`src/rtl/inst_fetch_if.sv`:
```
// Fetch-stage bus bundle: control from decode/execute, ROM address/data and the
// IF/ID pipeline register outputs. The master side is the fetch unit.
interface inst_fetch_if #(
  parameter int unsigned PC_W   = 10,
  parameter int unsigned INST_W = 16
);
  logic              enable;
  logic              stall;
  logic              jump;
  logic [PC_W-1:0]   jump_target;
  logic              branch_taken;
  logic [PC_W-1:0]   branch_target;
  logic [PC_W-1:0]   iAddress;
  logic [INST_W-1:0] oInstruction;
  logic [INST_W-1:0] if_id_inst;
  logic [PC_W-1:0]   if_id_pc;
  logic              if_id_valid;
  logic [2:0]        fetch_state;
  logic              bound_fault;

  modport master (
    input  enable, stall, jump, jump_target, branch_taken, branch_target,
           oInstruction,
    output iAddress, if_id_inst, if_id_pc, if_id_valid, fetch_state,
           bound_fault
  );

  modport slave (
    output enable, stall, jump, jump_target, branch_taken, branch_target,
           oInstruction,
    input  iAddress, if_id_inst, if_id_pc, if_id_valid, fetch_state,
           bound_fault
  );
endinterface

```
`src/rtl/inst_fetch_unit.sv`:
```
// Instruction-fetch stage: owns the PC, addresses the ROM and fills IF/ID.
// Define IFETCH_BOUND_TRAP_EN to trap (HALT + bound_fault) instead of wrapping past ROM_LAST.
module inst_fetch_unit #(
  parameter int unsigned       PC_W     = 10,
  parameter int unsigned       INST_W   = 16,
  parameter logic [PC_W-1:0]   RESET_PC = '0,
  parameter logic [PC_W-1:0]   ROM_LAST = '1,
  parameter logic [INST_W-1:0] NOP_INST = '0
) (
  input  logic         clk,
  input  logic         reset_n,
  inst_fetch_if.master bus
);

  typedef enum logic [2:0] {
    S_IDLE    = 3'd0,
    S_RUN     = 3'd1,
    S_STALLED = 3'd2,
    S_FLUSH   = 3'd3,
    S_HALT    = 3'd4
  } state_e;

  state_e            state_q, state_d;
  logic [PC_W-1:0]   pc_q, pc_d;
  logic [INST_W-1:0] if_id_inst_q, if_id_inst_d;
  logic [PC_W-1:0]   if_id_pc_q, if_id_pc_d;
  logic              if_id_valid_q, if_id_valid_d;

  logic              active, redirect, fetch, trap;
  logic [PC_W-1:0]   redirect_pc, pc_inc;

  // FLUSH behaves like RUN on its edge: the bubble is already in IF/ID and
  // the redirect target is fetched now.
  assign active      = (state_q == S_RUN) || (state_q == S_STALLED) ||
                       (state_q == S_FLUSH);
  assign redirect    = active && (bus.branch_taken || bus.jump);
  assign redirect_pc = bus.branch_taken ? bus.branch_target : bus.jump_target;
  assign fetch       = active && !redirect && !bus.stall && bus.enable;

`ifdef IFETCH_BOUND_TRAP_EN
  logic bound_fault_q, bound_fault_d;

  // ROM_LAST was fetched on the previous edge with the increment suppressed,
  // so PC and the IF/ID slot both sit on ROM_LAST.
  assign trap   = fetch && (pc_q == ROM_LAST) && if_id_valid_q &&
                  (if_id_pc_q == ROM_LAST);
  assign pc_inc = (pc_q == ROM_LAST) ? pc_q : pc_q + PC_W'(1);
  assign bus.bound_fault = bound_fault_q;
`else
  assign trap   = 1'b0;
  assign pc_inc = (pc_q == ROM_LAST) ? '0 : pc_q + PC_W'(1);
  assign bus.bound_fault = 1'b0;
`endif

  // State and datapath registers.
  always_ff @(posedge clk or negedge reset_n) begin
    if (!reset_n) begin
      state_q       <= S_IDLE;
      pc_q          <= RESET_PC;
      if_id_inst_q  <= NOP_INST;
      if_id_pc_q    <= '0;
      if_id_valid_q <= 1'b0;
`ifdef IFETCH_BOUND_TRAP_EN
      bound_fault_q <= 1'b0;
`endif
    end else begin
      // NOTE: non-blocking so every flop samples the pre-edge values of the others.
      state_q       <= state_d;
      pc_q          <= pc_d;
      if_id_inst_q  <= if_id_inst_d;
      if_id_pc_q    <= if_id_pc_d;
      if_id_valid_q <= if_id_valid_d;
`ifdef IFETCH_BOUND_TRAP_EN
      bound_fault_q <= bound_fault_d;
`endif
    end
  end

  // Next state: redirect > stall > enable=0 > trap > fetch.
  always_comb begin
    // NOTE: default first so no path leaves state_d unassigned (no latch).
    state_d = state_q;
    case (state_q)
      S_IDLE: if (bus.enable) state_d = S_RUN;
      S_RUN, S_STALLED, S_FLUSH: begin
        if (redirect)         state_d = S_FLUSH;
        else if (bus.stall)   state_d = S_STALLED;
        else if (!bus.enable) state_d = S_IDLE;
        else if (trap)        state_d = S_HALT;
        else                  state_d = S_RUN;
      end
      S_HALT:  state_d = S_HALT;
      default: state_d = S_IDLE;
    endcase
  end

  // PC and IF/ID updates; everything holds unless a redirect, trap or fetch.
  always_comb begin
    pc_d          = pc_q;
    if_id_inst_d  = if_id_inst_q;
    if_id_pc_d    = if_id_pc_q;
    if_id_valid_d = if_id_valid_q;
`ifdef IFETCH_BOUND_TRAP_EN
    bound_fault_d = bound_fault_q;
`endif
    if (redirect) begin
      pc_d          = redirect_pc;
      if_id_inst_d  = NOP_INST;
      if_id_valid_d = 1'b0;
    end else if (trap) begin
      if_id_inst_d  = NOP_INST;
      if_id_valid_d = 1'b0;
`ifdef IFETCH_BOUND_TRAP_EN
      bound_fault_d = 1'b1;
`endif
    end else if (fetch) begin
      pc_d          = pc_inc;
      if_id_inst_d  = bus.oInstruction;
      if_id_pc_d    = pc_q;
      if_id_valid_d = 1'b1;
    end
  end

  assign bus.iAddress    = pc_q;
  assign bus.if_id_inst  = if_id_inst_q;
  assign bus.if_id_pc    = if_id_pc_q;
  assign bus.if_id_valid = if_id_valid_q;
  assign bus.fetch_state = state_q;

endmodule

```
`src/flat_wrapper.sv`:
```
// flat-port wrapper written by rule: the top's interface ports become plain ports
module inst_fetch_unit_flat 
#(
  parameter int unsigned       PC_W     = 10,
  parameter int unsigned       INST_W   = 16,
  parameter logic [PC_W-1:0]   RESET_PC = '0,
  parameter logic [PC_W-1:0]   ROM_LAST = '1,
  parameter logic [INST_W-1:0] NOP_INST = '0
)
  (clk, reset_n, bus_enable, bus_stall, bus_jump, bus_jump_target, bus_branch_taken, bus_branch_target, bus_oInstruction, bus_iAddress, bus_if_id_inst, bus_if_id_pc, bus_if_id_valid, bus_fetch_state, bus_bound_fault);
  inst_fetch_if #(.PC_W(PC_W), .INST_W(INST_W)) bus_i ();
  input  logic clk;
  input  logic reset_n;
  input wire logic [$bits(bus_i.enable)-1:0] bus_enable;
  input wire logic [$bits(bus_i.stall)-1:0] bus_stall;
  input wire logic [$bits(bus_i.jump)-1:0] bus_jump;
  input wire logic [$bits(bus_i.jump_target)-1:0] bus_jump_target;
  input wire logic [$bits(bus_i.branch_taken)-1:0] bus_branch_taken;
  input wire logic [$bits(bus_i.branch_target)-1:0] bus_branch_target;
  input wire logic [$bits(bus_i.oInstruction)-1:0] bus_oInstruction;
  output wire logic [$bits(bus_i.iAddress)-1:0] bus_iAddress;
  output wire logic [$bits(bus_i.if_id_inst)-1:0] bus_if_id_inst;
  output wire logic [$bits(bus_i.if_id_pc)-1:0] bus_if_id_pc;
  output wire logic [$bits(bus_i.if_id_valid)-1:0] bus_if_id_valid;
  output wire logic [$bits(bus_i.fetch_state)-1:0] bus_fetch_state;
  output wire logic [$bits(bus_i.bound_fault)-1:0] bus_bound_fault;
  assign bus_i.enable = bus_enable;
  assign bus_i.stall = bus_stall;
  assign bus_i.jump = bus_jump;
  assign bus_i.jump_target = bus_jump_target;
  assign bus_i.branch_taken = bus_branch_taken;
  assign bus_i.branch_target = bus_branch_target;
  assign bus_i.oInstruction = bus_oInstruction;
  assign bus_iAddress = bus_i.iAddress;
  assign bus_if_id_inst = bus_i.if_id_inst;
  assign bus_if_id_pc = bus_i.if_id_pc;
  assign bus_if_id_valid = bus_i.if_id_valid;
  assign bus_fetch_state = bus_i.fetch_state;
  assign bus_bound_fault = bus_i.bound_fault;
  inst_fetch_unit #(.PC_W(PC_W), .INST_W(INST_W), .RESET_PC(RESET_PC), .ROM_LAST(ROM_LAST), .NOP_INST(NOP_INST)) u_core (.clk(clk), .reset_n(reset_n), .bus(bus_i));
endmodule
```
`config.mk`:
```
export PLATFORM = asap7
export DESIGN_NAME = inst_fetch_unit_flat
export DESIGN_NICKNAME = d
export VERILOG_FILES = /design/src/rtl/inst_fetch_if.sv /design/src/rtl/inst_fetch_unit.sv /design/src/flat_wrapper.sv
export SDC_FILE = /design/constraint.sdc
export NUM_CORES = 1
export LEC_CHECK = 0
export ABC_AREA = 1
export BUFFER_PORTS_ARGS = -buffer_cell BUFx2_ASAP7_75t_R
export CAP_MARGIN = 10
export CORE_ASPECT_RATIO = 1.25
export CORE_MARGIN = 1.2
export CORE_UTILIZATION = 52
export CORNER = TC
export CTS_CLUSTER_SIZE = 25
export DETAILED_ROUTE_END_ITERATION = 7
export PLACE_DENSITY = 0.92
export SYNTH_ARGS = -nofsm -noshare
export SYNTH_HDL_FRONTEND = slang
export SYNTH_SLANG_ARGS = --single-unit
```
`constraint.sdc`:
```
# times in ps, capacitances in fF
create_clock -name clk -period 266 [get_ports clk]
set_input_delay 26.6 -clock clk [delete_from_list [all_inputs] [get_ports clk]]
set_output_delay 26.6 -clock clk [all_outputs]
set_load 1 [all_outputs]
```
==> results of run 1 <==
## report_power, final
part / leakage [nW] / switching (mW) / total, mW / internal, mW
combinational: 24.6 / 0.0751 / 0.141 / 0.0661
sequential: 6.42 / 0.0144 / 0.167 / 0.152
clock: 0.827 / 0.0610 / 0.0993 / 0.0383
## critical path: stages, from the launching register on
cell and delay, ps:
DFFASRHQNx1 75, INVx3 14, AOI21x1 19, BUFx3 29, NAND3x2 26, BUFx4f 37
AOI21x1 16, AOI21x1 14
## layer usage
layer | vias to the layer above | track usage (%) | wire (µm)
M1 | 1015 | - | -
M7 | - | 0 | 0
M2 | 1366 | 16.7 | 232
M3 | 155 | 18.6 | 365
M4 | 41 | 2.59 | 64
M5 | 0 | 3.49 | 42
M6 | 0 | 0 | 0
## timing repair
item                                   4_1_cts  5_1_grt
hold buffers                                29        8
resized for setup                            0        1
setup endpoints to repair                    0        1
endpoints found under the hold margin       21        8
## layout make-up
class                           instances  area (µm²)  area share, %
Clock buffer                            6       0.569           1.24
Timing Repair Buffer                  130        9.74           21.2
Sequential cell                        40        15.2           33.0
Inverter                               48        2.23           4.85
Tie cell                               41        1.79           3.90
Tap cell                               64        1.87           4.06
Multi-Input combinational cell        130        14.5           31.5
Clock inverter                          2       0.160          0.349
## stage by stage
step	hold WS (ps)	setup WS (ps)	instances	util (%)	instance area, µm²
CTS	1.32	10.9	453	74.8	45.4
global route	0.509	0.546	461	75.8	46.0
finish	0.627	15.3	461	75.8	46.0
detailed placement	49.8	15.4	416	70.1	42.5
global placement	49.6	20.2	416	70.1	42.5
floorplan	5.44	20.4	268	-	34.6
## flip-flops by register name, indices dropped and copies added, names as in the netlist
| name | flops |
|---|---|
| u_core.bus.iAddress | 10 |
| u_core.bus.if_id_pc | 10 |
| u_core.bus.fetch_state | 3 |
| u_core.bus.if_id_inst | 16 |
| u_core.bus.if_id_valid | 1 |
## cell families (layout without fill, tap and decap cells)
kind of cell | Yosys count | count (layout)
simple gates | 61 | 61
other cells | 2 | 41
compound gates | 67 | 67
buf+inv | 57 | 186
xor+xnor | 2 | 2
flops | 40 | 40
## cell usage in the layout (no fill, tap or decap)
cell type	Yosys	layout
TIELOx1	1	1
NAND2x2	2	2
TIEHIx1	1	40
BUFx4f	0	1
INVx4	1	2
BUFx6f	3	1
DFFASRHQNx1	40	40
INVx3	2	3
AOI211x1	1	1
OAI21x1	15	15
NOR2x1	19	19
BUFx2	3	123
INVx1	43	43
XOR2x2	2	2
AND2x2	12	12
AO22x2	16	16
NOR3x1	5	5
INVx2	2	2
NAND3x2	1	1
AO21x1	17	17
OAI22x1	2	2
OA21x2	2	2
NAND2x1	18	18
AO32x1	1	1
BUFx3	3	10
BUFx10	0	1
NAND3x1	2	2
AOI21x1	13	13
NOR2x2	2	2
## worst paths after layout
kind | end | slack [ps] | depth (start not counted)
setup / recovery | u_core.bus.iAddress[9] | 15 | 7
setup reg to reg | u_core.bus.iAddress[9] | 15 | 7
min in group asynchronous | u_core.bus.if_id_inst[0] | 10 | 2
max in group asynchronous | u_core.bus.fetch_state[1] | 214 | 2
hold reg to reg | u_core.bus.iAddress[8] | 63 | 1
hold / removal | u_core.bus.iAddress[8] | 0.6 | 5
==> metrics.md, run 1 <==
| Metric | Value |
|---|---|
| Status | finished clean |
| Total power | 407 µW |
| Count leader, synth | INVx1 |
| Gr usage total | 8.51% |
| Part of the cycle the worst path needs | 94.2% |
| Row count | 32 |
| PortBufs | 81 |
| CP Class | reg2reg |
| Inserted Diodes | 0 |
| Hold path start | bus_jump_target[8] |
| Setup Buffers After CTS | 0 |
| Share of flip-flops with an asynchronous set or reset | 100% |
| Worst-Skew Late Latency | 54 ps |
| Slew Viols, Final | 0 |
| Post-synth top flop | DFFASRHQNx1 |
| Area delta synth->final | 39.9% |
| Clk sinks | 40 |
| Mapped Avg Cell Area | 0.144 µm² |
| Synth Register Bits | 40 |
| Post-synthesis sequential area ratio | 46.1% |
| Xor-xnor portion of the synthesized cell area | 0.976% |
| Area fraction in compound gates after synthesis | 23.9% |
| CP Launch Type | flop |
| Adder-cell share of the synthesized area | 0% |
| RSZ-0062 raised after global routing | no |
| Max_slew headroom | 46.0% |
| Antenna viol nets, final | 0 |
| Worst vdd ir | 0.00245 V |
| CTS tree | built |
| Max-cap viol count | 0 |
| Post-DP HPWL | 546 µm |
| Post-Syn Area | 32.9 µm² |
| Largest family of logic cells by synthesized area | compound AO/OA/AOI/OAI gates |
| Worst slew pin tran | 173 ps |
| Finish-stage setup viols | 0 |
| Number of top-level pins | 83 |
| CP startpoint | u_core.bus.fetch_state[2] |
| Commonest cells post-synth | 43 x INVx1, 40 x DFFASRHQNx1, 19 x NOR2x1, 18 x NAND2x1, 17 x AO21x1 |
| H-tree depth reported by CTS | 2 |
| Initial DRC count | 34 |
| Final WL | 705 µm |
| Ys Warns | 1 |
| Share of the synthesized area in the top cell type | 46.1% |
| Clk root buf | BUFx2 |
| Remaining Overflow, GRT | 0 |
| Core Footprint | 60.7 µm² |
| DRT Pass-1 Iters | 3 |
| DRC viols | 0 |
| Largest area contributor in the synthesized netlist | DFFASRHQNx1 |
| Routed vias | 2,577 |
| Synth unique cells | 27 |
| Average wire per standard cell | 1.53 µm |
| Leakage Power | 31.8 nW |
| Share of cells above drive strength 1 | 45.3% |
| Reg2Reg Launch Point | u_core.bus.fetch_state[2] |
| Fill cells | 304 |
| Post-Synthesis Cells | 229 |
| Final hold violation count | 0 |
| Worst Path Required | 302 ps |
| Clock-pin slew on the worst setup and hold paths | 38 ps |
| Maximum number of pins on one net before global-route repair | 41 |
| Arr. time, crit path | 287 ps |
| Die ar. | 107 µm² |
| Minimum clock period after layout | 251 ps |
| F_max | 3990 MHz |
| GP Congestion | 0.510 |
| Crit. End Element | flop |
| Power density over the cells | 8850 nW/µm² |
| Hold Path Class | in2reg |
| First-pass GRT wire length | 1170 µm |
| Max FO, Critical Path | 12 |
| CTS Buf Count | 5 |
| Die height | 11.3 µm |
| Nets@finish | 438 |
| Vias in the first global route | 2,612 |
| Setup TNS | 0 ps |
| Final Skew | 4.66 ps |
| Post-synthesis simple-gate area fraction | 19.1% |
| Initial core utilization | 54.2% |
| Clk buf depth | 2 |
| Die width | 9.51 µm |
| Via-to-Cell Ratio | 5.59 |
| Area contributors post-synth | DFFASRHQNx1 46%, AO22x2 7.1%, INVx1 5.7% |
No activity file was read; power rests on OpenSTA's default activity.
==> run 2: changes to the inputs <==
--- a/config.mk
+++ b/config.mk
@@ -10,11 +10,11 @@
 export CAP_MARGIN = 10
 export CORE_ASPECT_RATIO = 1.25
 export CORE_MARGIN = 1.2
-export CORE_UTILIZATION = 52
+export CORE_UTILIZATION = 35
 export CORNER = TC
 export CTS_CLUSTER_SIZE = 25
 export DETAILED_ROUTE_END_ITERATION = 7
-export PLACE_DENSITY = 0.92
+export PLACE_DENSITY = 0.69
 export SYNTH_ARGS = -nofsm -noshare
 export SYNTH_HDL_FRONTEND = slang
 export SYNTH_SLANG_ARGS = --single-unit
==> metrics.md, run 2 (synthesis gave the netlist of run 1 again) <==
| Metric | Value |
|---|---|
| Placed insts | 429 |
| Clk root buf | BUFx2 |
| Worst-Skew Late Latency | 54 ps |
| Reg2Reg Launch Point | u_core.bus.fetch_state[2] |
| WHS | -3.10 ps |
| Die ar. | 146 µm² |
| Inserted Diodes | 0 |
| Final Cell Area | 46.4 µm² |
| Max FO, Critical Path | 14 |
| Sw power | 147 µW |
| Gr usage total | 6.07% |
| First-pass GRT wire length | 1140 µm |
| Area delta synth->final | 41.2% |
| Total power | 411 µW |
| RSZ-0062 raised after global routing | no |
| Final Skew | 4.59 ps |
| Core Footprint | 90.4 µm² |
| M3 WL | 352 µm |
| Initial DRC count | 34 |
| Leakage Power | 31.8 nW |
| DRT Pass-1 Iters | 3 |
| Remaining Overflow, GRT | 0 |
| Antenna viol nets, final | 0 |
| Reg-to-reg endpoint | u_core.bus.if_id_inst[1] |
| Hold Path Class | in2async |
| Largest register FFs | 16 |
| Setup TNS | 0 ps |
| FF-to-FF path depth | 5 |
| Setup Buffers After CTS | 0 |
| Clk sinks | 40 |
| Dpl ws | 11.7 ps |
| Finished Layout Cells | 475 |
| GP Congestion | 0.525 |
| Part of the cycle the worst path needs | 96.3% |
| Clk buf depth | 2 |
| Arr. time, crit path | 308 ps |
| Final Util | 51.3% |
| Sw Share | 35.8% |
| CP Class | reg2reg |
| Initial core utilization | 36.4% |
| Nets@finish | 438 |
| Leading cell types in the layout, fill and taps excluded | 124 x BUFx2, 43 x INVx1, 40 x DFFASRHQNx1, 40 x TIEHIx1, 19 x NOR2x1 |
| Row count | 39 |
| H-tree depth reported by CTS | 2 |
| Reg-to-reg slack, setup | 10 ps |
| CTS Hold Bufs | 33 |
| Combinational Power Share | 34.2% |
| DRC viols | 0 |
| CP Launch Type | flop |
| M2 wire length | 263 µm |
| CTS Buf Count | 5 |
| Maximum number of pins on one net before global-route repair | 41 |
| Number of top-level pins | 83 |
| Die height | 13.2 µm |
| Routed vias | 2,522 |
| Average wire per standard cell | 1.50 µm |
| Register share of total power | 40.5% |
| PortBufs | 81 |
| CTS tree | built |
| Finish-stage setup viols | 0 |
| Max-cap viol count | 0 |
| Area of placed instances | 42.9 µm² |
| Post-CTS sizing | 0 |
| Violated checks | hold timing |
| Slew Viols, Final | 0 |
| Clock-pin slew on the worst setup and hold paths | 38 ps |
| Power density over the cells | 8860 nW/µm² |
| M4 wire length | 60 µm |
| Via-to-Cell Ratio | 5.31 |
| Minimum clock period after layout | 256 ps |
| Worst Path Required | 318 ps |
| Final hold violation count | 4 |
| Crit. End Element | flop |
| Clock share of power | 25.3% |
| Final setup margin | 9.88 ps |
| Status | complete, but fails checks |
| Max_slew headroom | 44.3% |
| P_int | 264 µW |
| Post-DP HPWL | 562 µm |
| Share of cells above drive strength 1 | 45.3% |
| Final WL | 712 µm |
| Worst vdd ir | 0.00306 V |
| Vias in the first global route | 2,467 |
| F_max | 3900 MHz |
| Worst slew pin tran | 178 ps |
| Commonest non-fill, non-tap cell in the layout | BUFx2 |
| Die width | 11.1 µm |
run 2: power by group through the flow:
stage / sequential, mW / combinational (mW) / clock [mW]
after floorplan: 0.170 / 0.0858 / 0
after global placement: 0.171 / 0.132 / 0
after detailed placement: 0.171 / 0.133 / 0
after CTS: 0.167 / 0.141 / 0.107
after global routing: 0.168 / 0.149 / 0.111
final: 0.167 / 0.141 / 0.104
run 2: worst max-delay path, stage by stage (launching register included):
cell	delay [ps]
DFFASRHQNx1	72
INVx3	11
AOI21x1	34
OAI21x1	53
BUFx3	47
AO22x2	31
run 2: worst max path at each step:
stage,slack (ps),to,startpoint
global route,3,u_core.bus.if_id_inst[6],u_core.bus.fetch_state[0]
global placement,17,u_core.bus.if_id_inst[0],u_core.bus.fetch_state[2]
detailed placement,12,u_core.bus.if_id_inst[1],u_core.bus.fetch_state[2]
finish,10,u_core.bus.if_id_inst[1],u_core.bus.fetch_state[2]
CTS,9,u_core.bus.if_id_inst[6],u_core.bus.fetch_state[2]
floorplan,20,u_core.bus.iAddress[1],u_core.bus.fetch_state[2]
run 2: routing by layer:
metal	part of all wire, %	up-vias	GRT usage (%)
M4	8.4	43	2.08
M5	5.1	0	2.66
M2	37	1323	12.3
M6	0	0	0
M3	49	141	12.6
M1	-	1015	-
M7	0	-	0
run 2: final cells by class:
| cell class | instances | area, µm² |
|---|---|---|
| clock inverter | 1 | 0.0729 |
| clock buffer | 7 | 0.714 |
| timing repair buffer | 130 | 9.70 |
| inverter | 48 | 2.23 |
| tie | 41 | 1.79 |
| multi-input combinational | 130 | 14.5 |
| fill | 509 | 44.0 |
| tap | 78 | 2.27 |
| sequential | 40 | 15.2 |
==> run 3: changes to the inputs <==
--- a/config.mk
+++ b/config.mk
@@ -14,6 +14,7 @@
 export CORNER = TC
 export CTS_CLUSTER_SIZE = 25
 export DETAILED_ROUTE_END_ITERATION = 7
+export HOLD_SLACK_MARGIN = 6.0
 export PLACE_DENSITY = 0.69
 export SYNTH_ARGS = -nofsm -noshare
 export SYNTH_HDL_FRONTEND = slang
==> metrics.md, run 3 (synthesis gave the netlist of run 1 again) <==
| Metric | Value |
|---|---|
| Status | finished clean |
| Reg2Reg Launch Point | u_core.bus.fetch_state[2] |
| Minimum clock period after layout | 256 ps |
| Worst-Skew Late Latency | 54 ps |
| RSZ-0062 raised after global routing | no |
| Commonest non-fill, non-tap cell in the layout | BUFx2 |
| Finish-stage setup viols | 0 |
| CTS Buf Count | 5 |
| Part of the cycle the worst path needs | 96.3% |
| Die width | 11.1 µm |
| Clk buf depth | 2 |
| Post-CTS sizing | 0 |
| Inserted Diodes | 0 |
| Remaining Overflow, GRT | 0 |
| Die height | 13.2 µm |
| Clk root buf | BUFx2 |
| F_max | 3900 MHz |
| Initial core utilization | 36.4% |
| FF-to-FF path depth | 5 |
| Leakage Power | 32.3 nW |
| Average wire per standard cell | 1.48 µm |
| Area delta synth->final | 42.7% |
| H-tree depth reported by CTS | 2 |
| Row count | 39 |
| Worst Path Required | 318 ps |
| Core Footprint | 90.4 µm² |
| Gr usage total | 6.13% |
| Final hold violation count | 0 |
| Die ar. | 146 µm² |
| Maximum number of pins on one net before global-route repair | 41 |
| CTS tree | built |
| WHS | 9.27 ps |
| Vias in the first global route | 2,490 |
| Nets@finish | 445 |
| Reg-to-reg slack, setup | 10 ps |
| Final WL | 713 µm |
| Worst slew pin tran | 181 ps |
| Arr. time, crit path | 308 ps |
| Slew Viols, Final | 0 |
| Max-cap viol count | 0 |
| Final Skew | 4.47 ps |
| Finished Layout Cells | 482 |
| CP Launch Type | flop |
| Antenna viol nets, final | 0 |
| Setup TNS | 0 ps |
| Largest register FFs | 16 |
| PortBufs | 81 |
| Post-DP HPWL | 562 µm |
| Clk sinks | 40 |
| CP Class | reg2reg |
| Worst vdd ir | 0.00303 V |
| Number of top-level pins | 83 |
| Via-to-Cell Ratio | 5.25 |
| Fill cells | 505 |
| GP Congestion | 0.525 |
| Max FO, Critical Path | 14 |
| Routed vias | 2,531 |
| Max_slew headroom | 43.5% |
| Share of cells above drive strength 1 | 46.3% |
| Leading cell types in the layout, fill and taps excluded | 131 x BUFx2, 43 x INVx1, 40 x DFFASRHQNx1, 40 x TIEHIx1, 19 x NOR2x1 |
| Crit. End Element | flop |
| Hold Path Class | in2async |
| First-pass GRT wire length | 1150 µm |
| Reg-to-reg endpoint | u_core.bus.if_id_inst[1] |
| Placed insts | 429 |
| DRT Pass-1 Iters | 3 |
| Clock-pin slew on the worst setup and hold paths | 38 ps |
| Power density over the cells | 8810 nW/µm² |
| Initial DRC count | 43 |
| DRC viols | 0 |
## run 3: cell count changes in the layout (fill, tap and decap cells not counted)
cell and delta:
BUFx2 +7
## run 3: power breakdown
| group | switching, mW | total (mW) | leakage [nW] | internal, mW |
|---|---|---|---|---|
| sequential | 0.0143 | 0.167 | 6.42 | 0.152 |
| clock | 0.0584 | 0.104 | 0.895 | 0.0458 |
| combinational | 0.0751 | 0.143 | 24.9 | 0.0674 |
## run 3: layer usage
layer | vias up | share of wire, % | wire length, µm | track usage, %
M1 | 1029 | - | - | -
M2 | 1325 | 37 | 262 | 12.5
M3 | 134 | 49 | 349 | 12.7
M4 | 43 | 8.8 | 63 | 2.10
M5 | 0 | 5.2 | 37 | 2.66
M6 | 0 | 0 | 0 | 0
M7 | - | 0 | 0 | 0
## run 3: final cells by class
cell class              instances  area [µm²]  share of cell area (%)
flip-flops and latches         40        15.2                    32.3
multi-input cells             130        14.5                    30.8
repair buffers                137        10.2                    21.7
well taps                      78        2.27                    4.85
inverters                      48        2.23                    4.75
tie cells                      41        1.79                    3.82
clock buffers                   7       0.714                    1.52
clock inverters                 1      0.0729                   0.155
## run 3: stage by stage
| step | setup slack [ps] | cell area [µm²] | power, mW | utilization [%] |
|---|---|---|---|---|
| floorplan | 20.4 | 34.6 | 0.255 | - |
| global placement | 17.0 | 42.9 | 0.303 | 47.4 |
| detailed placement | 11.7 | 42.9 | 0.304 | 47.4 |
| CTS | 8.66 | 46.9 | 0.418 | 51.8 |
| global route | 3.06 | 46.9 | 0.430 | 51.9 |
| finish | 9.73 | 46.9 | 0.413 | 51.9 |
## run 3: worst max-delay path by stage
stage	start	end	slack [ps]	cells after the start
6_report	u_core.bus.fetch_state[2]	u_core.bus.if_id_inst[1]	10	5
5_1_grt	u_core.bus.fetch_state[0]	u_core.bus.if_id_inst[6]	3	4
4_1_cts	u_core.bus.fetch_state[2]	u_core.bus.if_id_inst[6]	9	5
3_5_place_dp	u_core.bus.fetch_state[2]	u_core.bus.if_id_inst[1]	12	5
3_3_place_gp	u_core.bus.fetch_state[2]	u_core.bus.if_id_inst[0]	17	5
2_1_floorplan	u_core.bus.fetch_state[2]	u_core.bus.iAddress[1]	20	6
## run 3: repair_timing
| action | CTS | global route |
|---|---|---|
| setup buffers | 0 | 0 |
| hold buffers | 44 | 1 |
| endpoints found under the hold margin | 65 | 1 |
## run 3: critical path: stages, from the launching register on
cell         delay, ps
DFFASRHQNx1         72
INVx3               11
AOI21x1             34
OAI21x1             53
BUFx3               47
AO22x2              31
